<file path="src/rtl/game_referee.sv">
// game_referee: round controller sitting after the player2 guess stage.
// Sequences IDLE -> ARMED -> PLAYING -> WON/LOST, and tracks lives, the
// inactivity timer, the attempt count and a saturating score.
module game_referee #(
  parameter int MAX_LIVES      = 3,
  parameter int TIMEOUT_CYCLES = 50000000,
  parameter int TIMER_W        = 26,
  parameter int SCORE_W        = 8
) (
  input  logic               clock,
  input  logic               resetn,
  input  logic               start,
  input  logic               p1_ready,
  input  logic [1:0]         correct,
  input  logic               complete,
  input  logic               read,
  output logic               p2_enable,
  output logic [2:0]         state,
  output logic [2:0]         lives,
  output logic [7:0]         attempts,
  output logic [SCORE_W-1:0] score,
  output logic               timeout,
  output logic               win,
  output logic               lose,
  output logic               err
);

  typedef enum logic [2:0] {
    S_IDLE    = 3'b000,
    S_ARMED   = 3'b001,
    S_PLAYING = 3'b010,
    S_WON     = 3'b011,
    S_LOST    = 3'b100
  } state_e;

  localparam logic [TIMER_W-1:0] TIMER_RELOAD = TIMER_W'(TIMEOUT_CYCLES - 1);
  localparam logic [TIMER_W-1:0] TIMER_ONE    = TIMER_W'(1);
  localparam logic [2:0]         LIVES_INIT   = 3'(MAX_LIVES);
  localparam logic [SCORE_W-1:0] SCORE_MAX    = {SCORE_W{1'b1}};

  localparam logic [1:0] V_NEUTRAL   = 2'b00;
  localparam logic [1:0] V_CORRECT   = 2'b01;
  localparam logic [1:0] V_INCORRECT = 2'b10;
  localparam logic [1:0] V_ILLEGAL   = 2'b11;

  state_e               state_q;
  logic [2:0]           lives_q;
  logic [7:0]           attempts_q;
  logic [SCORE_W-1:0]   score_q;
  logic [TIMER_W-1:0]   timer_q;
  logic                 prev_complete_q;
  logic                 timeout_q;
  logic                 win_q;
  logic                 lose_q;
  logic                 err_q;
  logic                 p2_enable_q;
  logic [SCORE_W-1:0]   score_win_d;

  // Saturating score update: score + 1 + remaining lives, clamped at all-ones.
  function automatic logic [SCORE_W-1:0] sat_score(input logic [SCORE_W-1:0] s,
                                                   input logic [2:0] l);
    logic [SCORE_W+3:0] sum;
    sum = {4'b0000, s} + {{(SCORE_W+1){1'b0}}, l} + (SCORE_W+4)'(1);
    if (sum > {4'b0000, SCORE_MAX}) begin
      return SCORE_MAX;
    end else begin
      return sum[SCORE_W-1:0];
    end
  endfunction

  // Score that a win on this cycle would commit.
  always_comb begin
    score_win_d = sat_score(score_q, lives_q);
  end

  // Round FSM together with lives, timer, attempts, score and status flags.
  always_ff @(posedge clock or negedge resetn) begin
    if (!resetn) begin
      state_q         <= S_IDLE;
      lives_q         <= 3'd0;
      attempts_q      <= 8'd0;
      score_q         <= {SCORE_W{1'b0}};
      timer_q         <= {TIMER_W{1'b0}};
      prev_complete_q <= 1'b0;
      timeout_q       <= 1'b0;
      win_q           <= 1'b0;
      lose_q          <= 1'b0;
      err_q           <= 1'b0;
      p2_enable_q     <= 1'b0;
    end else begin
      timeout_q <= 1'b0;
      case (state_q)
        S_IDLE: begin
          if (start) begin
            state_q    <= S_ARMED;
            lives_q    <= LIVES_INIT;
            attempts_q <= 8'd0;
          end
        end
        S_ARMED: begin
          if (p1_ready) begin
            state_q         <= S_PLAYING;
            timer_q         <= TIMER_RELOAD;
            prev_complete_q <= 1'b0;
            p2_enable_q     <= 1'b1;
          end
        end
        S_PLAYING: begin
          // Two consecutive high samples of complete are needed for a win.
          prev_complete_q <= complete;
          if (correct == V_ILLEGAL) begin
            err_q <= 1'b1;
          end
          if (read && (attempts_q != 8'hFF)) begin
            attempts_q <= attempts_q + 8'd1;
          end
          if (complete && prev_complete_q) begin
            state_q     <= S_WON;
            score_q     <= score_win_d;
            win_q       <= 1'b1;
            p2_enable_q <= 1'b0;
          end else if ((correct == V_INCORRECT) || (timer_q == {TIMER_W{1'b0}})) begin
            // A simultaneous INCORRECT and expiry costs only one life.
            timer_q   <= TIMER_RELOAD;
            timeout_q <= (timer_q == {TIMER_W{1'b0}});
            if (lives_q <= 3'd1) begin
              lives_q     <= 3'd0;
              state_q     <= S_LOST;
              lose_q      <= 1'b1;
              p2_enable_q <= 1'b0;
            end else begin
              lives_q <= lives_q - 3'd1;
            end
          end else if (correct == V_CORRECT) begin
            timer_q <= TIMER_RELOAD;
          end else begin
            // NEUTRAL, and the illegal code treated as NEUTRAL.
            timer_q <= timer_q - TIMER_ONE;
          end
        end
        S_WON, S_LOST: begin
          if (start) begin
            state_q    <= S_ARMED;
            lives_q    <= LIVES_INIT;
            attempts_q <= 8'd0;
            win_q      <= 1'b0;
            lose_q     <= 1'b0;
          end
        end
        default: begin
          state_q     <= S_IDLE;
          win_q       <= 1'b0;
          lose_q      <= 1'b0;
          p2_enable_q <= 1'b0;
        end
      endcase
    end
  end

  assign state     = state_q;
  assign lives     = lives_q;
  assign attempts  = attempts_q;
  assign score     = score_q;
  assign timeout   = timeout_q;
  assign win       = win_q;
  assign lose      = lose_q;
  assign err       = err_q;
  assign p2_enable = p2_enable_q;

endmodule

</file>
<file path="config.mk">
export PLATFORM = asap7
export DESIGN_NAME = game_referee
export DESIGN_NICKNAME = d
export VERILOG_FILES = /design/src/rtl/game_referee.sv
export SDC_FILE = /design/constraint.sdc
export NUM_CORES = 1
export LEC_CHECK = 0
export ABC_AREA = 1
export BUFFER_PORTS_ARGS = -buffer_cell BUFx2_ASAP7_75t_R
export CAP_MARGIN = 5
export CORE_ASPECT_RATIO = 0.75
export CORE_MARGIN = 1
export CORE_UTILIZATION = 45
export CORNER = BC
export DETAILED_ROUTE_END_ITERATION = 10
export GPL_ROUTABILITY_DRIVEN = 0
export GPL_TIMING_DRIVEN = 1
export PLACE_DENSITY = 0.67
export SYNTH_ARGS = -nofsm -noshare
export SYNTH_HDL_FRONTEND = slang
export SYNTH_SLANG_ARGS = --single-unit
</file>
<file path="constraint.sdc">
# times in ps, capacitances in fF
create_clock -name clock -period 250 [get_ports clock]
set_clock_uncertainty 20 [all_clocks]
set_input_delay 0 -clock clock [delete_from_list [all_inputs] [get_ports clock]]
set_output_delay 0 -clock clock [all_outputs]
set_load 3 [all_outputs]
</file>
==> impl_metrics.ini, run 1 <==
[sta]
worstMarginPinSlew_ps = 187
slew-limit-headroom_pct = 41.5
finalHoldWorstSlack_ps = -3.56
fin_crit_sh_pct = 96.8
final_hold_viol_count = 2
worst_slack_ps = 8.00
setup_viol = 0
fmax_ghz = 4.13
min_period_ps = 242
finalMaxSlewViolations = 0
rsz0062_at_grt = yes

[power_and_ir_drop]
report.power.total_uw = 1400
clkPwrFrac_pct = 13.0
netSwitchingFraction_pct = 46.2
ir_worst_vdd_mv = 7.00
power_density_nw_per_um2 = 22200
p_switching_uw = 647
p_int_uw = 754
combPwrFrac_pct = 58.6
seqPwrFrac_pct = 28.4
leakagePower_uw = 0.0347

[global_route]
grt_pass1_wl_mm = 1.50
gr-total-overflow = 0
grt_start_max_net_pins = 55
grt_usage_pct = 7.25
grt_pass1_vias = 3346

[worst_setup_path]
cp-start-kind = flip-flop
cp_max_fo = 6
cp-end-kind = flip-flop
slowest_delay_ps = 56
cp_cell_sequence = INVx5, NOR2x2, NAND2x2, OAI21x1, NAND2x2, NOR2x2, AND2x4, XOR2x1, NAND2x1
arrival_ps = 254
cpMaxStageDelayCell = DFFASRHQNx1
reg2reg_slack_ps = 8
crit_type = flip-flop to flip-flop
crit_family = simple AND/OR/NAND/NOR gates
path_buf_inv = 1
cp.required_ps = 262

[yosys]
ys_types = 34
synth.area.top_cells = DFFASRHQNx1 41%, NAND2x1 9.2%, NOR2x1 5.7%, INVx1 5.4%, NAND3x1 4.4%
synth_comb_area_leader = simple AND/OR/NAND/NOR gates
synth-async-reset-ratio_pct = 100
synth_top_area_share_pct = 40.5
synthSimpleGateAreaFrac_pct = 29.3
ys_seq_area_share_pct = 40.5
synth_area_leader_cell = DFFASRHQNx1
syn_area_per_cell_um2 = 0.138
synth-xor-area-share_pct = 5.45
syn_inst = 367
synthAdderAreaFrac_pct = 0.808
yosysMostFrequentCell = INVx1
synth_warnings = 1
synth_compound_area_share_pct = 16.7
synthFlopType = DFFASRHQNx1
synth.cells.most_frequent = 62 x INVx1, 54 x DFFASRHQNx1, 53 x NAND2x1
syn_area_um2 = 50.5
ys_ff_latch = 54

[layout]
diodes = 0
final_cells = 589
fill_cells = 571
drive_gt1_share_pct = 32.5
syn_to_final_growth_pct = 25.1
final_core_utilization_pct = 58.1
layout.nets = 532

[drt]
dr.pass1.iters = 3
dr.first_iter.drc_count = 79
totalWireLength_um = 893
antenna_left = 0
num_vias = 3553
drc = 0
viasPerCell = 6.03
wl_per_cell_um = 1.52

[status]
violations = hold timing
status = finished, violations left

[die]
die_w_um = 14.2
die_y_um = 11.2
core_um2 = 109
start_util_pct = 46.5
die-area_um2 = 159
rows = 33
io_pins = 35

[placement]
dpl.hpwl_um = 677
io_buffer_count = 34
pre_cts_ws_ps = 4.52
dpl.cell_count = 540

[cts]
cts.path.max_buffers = 2
clk_latency_ps = 45
htreeDepth = 2
cts_buffers = 5
cts_tree = built
cts.clk_slew.worst_paths_ps = 23
clockRootBuffer = BUFx4
cts.sinks = 54

[run]
cap_violations = 0

[min_path]
hp-class = primary input to asynchronous set/reset pin
[cell usage in the layout, fill, tap and decap left out, drive strengths merged, types with 10 or more instances in the layout]
master / n
AOI21: 19
NAND2: 58
NAND3: 14
INV: 71
XOR2: 14
OAI21: 16
DFFASRHQN: 54
BUF: 103
OA21: 10
AO21: 22
TIEHI: 54
AND2: 14
NOR2: 39
[state kept, by name, summed over array words and instances, names as in the netlist]
name,count
lose,1
prev_complete_q,1
p2_enable,1
lives,3
state,3
win,1
score,8
timeout,1
attempts,8
timer_q,26
err,1
[final timing paths]
path | from | end | cells past startpoint
max in group asynchronous | resetn | state[1]$_DFFE_PN0P_ | 4
setup reg to reg | state[0]$_DFFE_PN0P_ | timer_q[12]$_DFFE_PN0P_ | 9
hold reg to reg | timer_q[25]$_DFFE_PN0P_ | timer_q[25]$_DFFE_PN0P_ | 1
hold / removal | resetn | score[5]$_DFFE_PN0P_ | 4
setup / recovery | state[0]$_DFFE_PN0P_ | timer_q[12]$_DFFE_PN0P_ | 9
min in group clock | correct[1] | timer_q[21]$_DFFE_PN0P_ | 8
[routing by layer]
metal / vias to the layer above / track usage [%] / wire length [µm]
M5: 0 / 1.59 / 21
M2: 1957 / 18.4 / 374
M6: 0 / 0 / 0
M7: - / 0 / 0
M1: 1399 / - / -
M3: 172 / 13.5 / 414
M4: 25 / 2.14 / 83
[logic make-up after synthesis]
| logic type | count (synthesis) |
|---|---|
| compound gates | 77 |
| xor+xnor | 17 |
| fa+ha+maj | 2 |
| buf+inv | 71 |
| flops | 54 |
| other cells | 1 |
| simple gates | 145 |
[timing repair]
item                                    CTS  global route
pin swaps                                 0             5
endpoints found under the setup margin    1            13
hold buffers                             32             0
resized for setup                         0             6
endpoints found under the hold margin    94             0
setup buffers                             1             8
[metrics by stage]
stage	TNS (ps)	hold slack [ps]	area [µm²]
after CTS	0	4.38	62.3
after global placement	0	-2.99	59.0
after global routing	-2.27	0.0262	63.2
after detailed placement	0	-2.64	59.0
after floorplan	-221	-36.9	52.9
final	0	-3.56	63.2
[power by group through the flow]
stage / Combinational (µW) / Sequential, µW / Clock, µW
floorplan: 581 / 410 / 0
global placement: 741 / 405 / 0
detailed placement: 746 / 406 / 0
CTS: 795 / 398 / 186
global route: 861 / 402 / 195
finish: 821 / 397 / 183
[worst register-to-register path: stages, from the launching register on]
cell,delay (ps)
DFFASRHQNx1,56
INVx5,12
NOR2x2,11
NAND2x2,16
OAI21x1,18
NAND2x2,29
NOR2x2,21
AND2x4,21
XOR2x1,18
NAND2x1,9
[layout make-up]
class | count | area [µm²] | area share (%)
Multi-Input combinational cell | 241 | 26.6 | 42.1
Sequential cell | 54 | 20.5 | 32.4
Timing Repair Buffer | 97 | 7.64 | 12.1
Inverter | 69 | 3.34 | 5.28
Tie cell | 54 | 2.36 | 3.74
Tap cell | 66 | 1.92 | 3.04
Clock buffer | 6 | 0.685 | 1.08
Clock inverter | 2 | 0.190 | 0.300
No activity file was read; power rests on OpenSTA's default activity.
==> run 2: changes to the inputs <==
--- a/config.mk
+++ b/config.mk
@@ -10,12 +10,12 @@
 export CAP_MARGIN = 5
 export CORE_ASPECT_RATIO = 0.75
 export CORE_MARGIN = 1
-export CORE_UTILIZATION = 45
+export CORE_UTILIZATION = 48
 export CORNER = BC
 export DETAILED_ROUTE_END_ITERATION = 10
 export GPL_ROUTABILITY_DRIVEN = 0
 export GPL_TIMING_DRIVEN = 1
-export PLACE_DENSITY = 0.67
+export PLACE_DENSITY = 0.71
 export SYNTH_ARGS = -nofsm -noshare
 export SYNTH_HDL_FRONTEND = slang
 export SYNTH_SLANG_ARGS = --single-unit
--- a/constraint.sdc
+++ b/constraint.sdc
@@ -3,4 +3,4 @@
 set_clock_uncertainty 20 [all_clocks]
 set_input_delay 0 -clock clock [delete_from_list [all_inputs] [get_ports clock]]
 set_output_delay 0 -clock clock [all_outputs]
-set_load 3 [all_outputs]
+set_load 10 [all_outputs]
==> impl_metrics.ini, run 2 (synthesis gave the netlist of run 1 again) <==
[layout]
layout.nets = 531
largest_reg_flops = 26
fill_cells = 550
diodes = 0
syn_to_final_growth_pct = 25.5
final_core_utilization_pct = 62.3
drive_gt1_share_pct = 32.6
regMostFlops = timer_q
final_cells = 586
layout_common_cells = 66 x BUFx2, 62 x INVx1, 54 x DFFASRHQNx1, 54 x TIEHIx1, 51 x NAND2x1
layout_commonest_cell = BUFx2

[cts]
clk_latency_ps = 45
htreeDepth = 2
clockRootBuffer = BUFx4
cts.sinks = 54
cts_tree = built
cts.clk_slew.worst_paths_ps = 23
cts_buffers = 5
cts.path.max_buffers = 2

[drt]
wl_per_cell_um = 1.52
totalWireLength_um = 890
num_vias = 3518
viasPerCell = 6.00
dr_wl_m4_um = 67
antenna_left = 0
dr.first_iter.drc_count = 49
drc = 0
dr.pass1.iters = 2
m2Wirelength_um = 387
m3_length_um = 414

[power_and_ir_drop]
report.power.total_uw = 1530
ir_worst_vdd_mv = 7.33
leakagePower_uw = 0.0348
power_density_nw_per_um2 = 24200

[placement]
dpl.cell_count = 537
dpl.hpwl_um = 665
io_buffer_count = 34

[run]
cap_violations = 0

[die]
die_w_um = 13.8
rows = 32
io_pins = 35
die_y_um = 10.9
start_util_pct = 49.7
core_um2 = 102
die-area_um2 = 151

[status]
status = finished clean

[worst_setup_path]
r2r-start = score[0]$_DFFE_PN0P_
reg2regPathDepth = 8
worstReg2RegEnd = score[5]$_DFFE_PN0P_
cp-endpoint = score[5]$_DFFE_PN0P_
reg2reg_slack_ps = 6
crit_start = score[0]$_DFFE_PN0P_
cp-end-kind = flip-flop
cp_max_fo = 4
arrival_ps = 259
cp-start-kind = flip-flop
crit_type = flip-flop to flip-flop
cp.required_ps = 265

[sta]
fin_crit_sh_pct = 97.5
min_period_ps = 244
setup_viol = 0
finalMaxSlewViolations = 0
slew-limit-headroom_pct = 42.9
fmax_ghz = 4.10
worstMarginPinSlew_ps = 183
final_hold_viol_count = 0

[global_route]
gr-total-overflow = 0
grt_start_max_net_pins = 55
grt_usage_pct = 7.47
grt_pass1_wl_mm = 1.50
grt_pass1_vias = 3317

[min_path]
hp-class = primary input to asynchronous set/reset pin
run 2: cell types whose count changed in the layout (fill, tap and decap cells not counted), sizes merged:
cell	change
INV	-1
run 2: stage by stage:
step	setup slack (ps)	hold WS, ps	setup TNS [ps]	instance area (µm²)
6_report	6.22	1.42	0	63.4
5_1_grt	-0.470	6.09	-0.821	63.4
4_1_cts	1.59	3.99	0	62.2
3_5_place_dp	4.81	-1.29	0	58.8
3_3_place_gp	7.92	-1.60	0	58.8
2_1_floorplan	-23.4	-36.9	-374	52.9
run 2: critical path: stages, from the launching register on:
cell and delay, ps:
DFFASRHQNx1 48, AND2x2 21, FAx1 20, FAx1 19, INVx1 15, AND3x1 21, AND3x1 26, AND3x2 28
AO21x1 14
run 2: where the power goes:
group          switching [µW]  internal, µW  leakage [µW]
Combinational             587           348        0.0279
Sequential               52.8           342       0.00615
Clock                     107          95.9      0.000826
run 2: layer usage:
metal | vias up | part of all wire (%) | GRT usage [%]
M3 | 158 | 47 | 13.4
M4 | 25 | 7.5 | 2.07
M2 | 1937 | 43 | 19.3
M5 | 0 | 2.4 | 1.95
M6 | 0 | 0 | 0
M1 | 1398 | - | -
M7 | - | 0 | 0
run 2: worst min path at each step:
stage                                        endpoint  cells past startpoint  slack, ps  startpoint
after global placement    prev_complete_q$_DFFE_PN0P_                      3         -2    complete
after CTS                     timer_q[12]$_DFFE_PN0P_                      8          4  correct[1]
after global routing             score[5]$_DFFE_PN0P_                      4          6      resetn
after floorplan               attempts[0]$_DFFE_PN0P_                      0        -37      resetn
final                            score[4]$_DFFE_PN0P_                      4          1      resetn
after detailed placement  prev_complete_q$_DFFE_PN0P_                      3         -1    complete
run 2: what timing repair did:
action,in CTS,in global routing
hold buffers,32,0
resized for setup,0,5
setup buffers,0,9
endpoints found under the hold margin,94,0
setup endpoints to repair,0,19
run 2: final cells by class:
type                            instances  area [µm²]  area share [%]
Clock buffer                            7       0.919            1.45
Clock inverter                          1      0.0875           0.138
Inverter                               69        3.34            5.27
Multi-Input combinational cell        241        26.7            42.2
Sequential cell                        54        20.5            32.3
Tap cell                               64        1.87            2.94
Tie cell                               54        2.36            3.73
Timing Repair Buffer                   96        7.61            12.0
==> run 3: changes to the inputs <==
--- a/config.mk
+++ b/config.mk
@@ -8,14 +8,16 @@
 export ABC_AREA = 1
 export BUFFER_PORTS_ARGS = -buffer_cell BUFx2_ASAP7_75t_R
 export CAP_MARGIN = 5
+export CELL_PAD_IN_SITES_DETAIL_PLACEMENT = 0
+export CELL_PAD_IN_SITES_GLOBAL_PLACEMENT = 1
 export CORE_ASPECT_RATIO = 0.75
 export CORE_MARGIN = 1
-export CORE_UTILIZATION = 48
+export CORE_UTILIZATION = 44
 export CORNER = BC
 export DETAILED_ROUTE_END_ITERATION = 10
 export GPL_ROUTABILITY_DRIVEN = 0
 export GPL_TIMING_DRIVEN = 1
-export PLACE_DENSITY = 0.71
+export PLACE_DENSITY_LB_ADDON = 0.1
 export SYNTH_ARGS = -nofsm -noshare
 export SYNTH_HDL_FRONTEND = slang
 export SYNTH_SLANG_ARGS = --single-unit
==> impl_metrics.ini, run 3 (synthesis gave the netlist of run 1 again) <==
[status]
status = finished clean

[sta]
min_period_ps = 243
finalMaxSlewViolations = 0
fin_crit_sh_pct = 97.4
fmax_ghz = 4.11
setup_viol = 0
finalHoldWorstSlack_ps = 2.27
final_hold_viol_count = 0
slew-limit-headroom_pct = 41.7
rsz0062_at_grt = yes
worstMarginPinSlew_ps = 186

[cts]
cts.clk_slew.worst_paths_ps = 23
clockRootBuffer = BUFx4
htreeDepth = 2
cts_tree = built
cts.sinks = 54
clk_latency_ps = 45
cts.path.max_buffers = 2
cts_buffers = 5

[layout]
drive_gt1_share_pct = 32.0
layout.nets = 528
diodes = 0
syn_to_final_growth_pct = 25.3
largest_reg_flops = 26
regMostFlops = timer_q
layout_common_cells = 64 x BUFx2, 62 x INVx1, 54 x DFFASRHQNx1, 54 x TIEHIx1, 52 x NAND2x1
fill_cells = 645
stdcell_area_um2 = 63.3
layout_commonest_cell = BUFx2

[global_route]
gr-total-overflow = 0
grt_usage_pct = 7.10
grt_start_max_net_pins = 55
grt_pass1_wl_mm = 1.49
grt_pass1_vias = 3197

[die]
die_w_um = 14.4
core_um2 = 113
start_util_pct = 44.7
io_pins = 35
die_y_um = 11.3
rows = 34
die-area_um2 = 162

[drt]
m2Wirelength_um = 419
num_vias = 3468
dr.pass1.iters = 4
wl_per_cell_um = 1.55
dr.first_iter.drc_count = 32
totalWireLength_um = 910
antenna_left = 0
dr_wl_m4_um = 44
viasPerCell = 5.91
m3_length_um = 428
drc = 0

[worst_setup_path]
arrival_ps = 256
crit_start = state[0]$_DFFE_PN0P_
cp-start-kind = flip-flop
reg2reg_slack_ps = 7
worstReg2RegEnd = timer_q[8]$_DFFE_PN0P_
cp_max_fo = 6
crit_type = flip-flop to flip-flop
cp.required_ps = 263
reg2regPathDepth = 9
cp-endpoint = timer_q[8]$_DFFE_PN0P_
cp-end-kind = flip-flop
r2r-start = state[0]$_DFFE_PN0P_

[power_and_ir_drop]
ir_worst_vdd_mv = 6.00
leakagePower_uw = 0.0349
power_density_nw_per_um2 = 23800

[placement]
place_area_um2 = 59.3
dpl.hpwl_um = 684
io_buffer_count = 34

[min_path]
hp-class = primary input to asynchronous set/reset pin

[run]
cap_violations = 0
run 3: changes by cell type in the layout (fill, tap and decap cells not counted):
| cell | delta |
|---|---|
| BUFx2 | -2 |
| BUFx3 | -1 |
| INVx2 | -1 |
| INVx4 | +1 |
| NAND2x1 | +1 |
| NAND2x2 | -1 |
| NAND3x1 | -1 |
| NAND3x2 | +1 |
| NOR2x1 | +1 |
| NOR2x2 | -1 |
run 3: worst min path at each step:
| stage | to | cells after the start |
|---|---|---|
| 6_report | timer_q[24]$_DFFE_PN0P_ | 4 |
| 5_1_grt | win$_DFFE_PN0P_ | 7 |
| 4_1_cts | state[0]$_DFFE_PN0P_ | 7 |
| 3_5_place_dp | prev_complete_q$_DFFE_PN0P_ | 3 |
| 3_3_place_gp | prev_complete_q$_DFFE_PN0P_ | 3 |
| 2_1_floorplan | attempts[0]$_DFFE_PN0P_ | 0 |
run 3: worst max-delay path: stages (launching register included):
cell and delay (ps):
DFFASRHQNx1 55, INVx5 12, NOR2x2 10, NAND2x2 17
OAI21x1 17, NAND2x2 30, INVx8 10, NAND2x2 15
XOR2x2 27, AND2x4 13
run 3: metal layers:
layer  vias to the layer above  GRT usage (%)  share of wire [%]
M2                        1943           17.7                 46
M4                          24           1.84                4.8
M5                           0           1.61                2.0
M6                           0              0                  0
M3                         111           13.5                 47
M1                        1390              -                  -
M7                           -              0                  0
run 3: layout make-up:
class	instances	area, µm²	share of cell area [%]
multi-input cells	241	26.7	42.2
inverters	69	3.37	5.32
flip-flops and latches	54	20.5	32.3
clock inverters	1	0.0875	0.138
tie cells	54	2.36	3.73
clock buffers	7	0.919	1.45
repair buffers	93	7.38	11.7
well taps	68	1.98	3.13
run 3: stage by stage:
step | power (µW) | worst slack, ps | utilization (%) | setup TNS, ps | cells
6_report | 1510 | 6.52 | 56.0 | 0 | 587
5_1_grt | 1560 | -1.88 | 56.0 | -5.43 | 587
4_1_cts | 1490 | 1.86 | 55.2 | 0 | 581
3_5_place_dp | 1260 | 5.97 | 52.4 | 0 | 544
3_3_place_gp | 1260 | 7.18 | 52.4 | 0 | 544
2_1_floorplan | 1090 | -23.4 | - | -374 | 420
run 3: what timing repair did:
| action | CTS | global route |
|---|---|---|
| hold buffers | 29 | 0 |
| setup buffers | 0 | 5 |
| resized for setup | 0 | 8 |
| hold endpoints to repair | 95 | 0 |
| setup endpoints to repair | 0 | 22 |
run 3: where the power goes:
| part | internal, µW | total [µW] | switching (µW) |
|---|---|---|---|
| Combinational | 323 | 904 | 581 |
| Sequential | 342 | 398 | 56.2 |
| Clock | 96.0 | 204 | 108 |
| Total | 761 | 1510 | 746 |
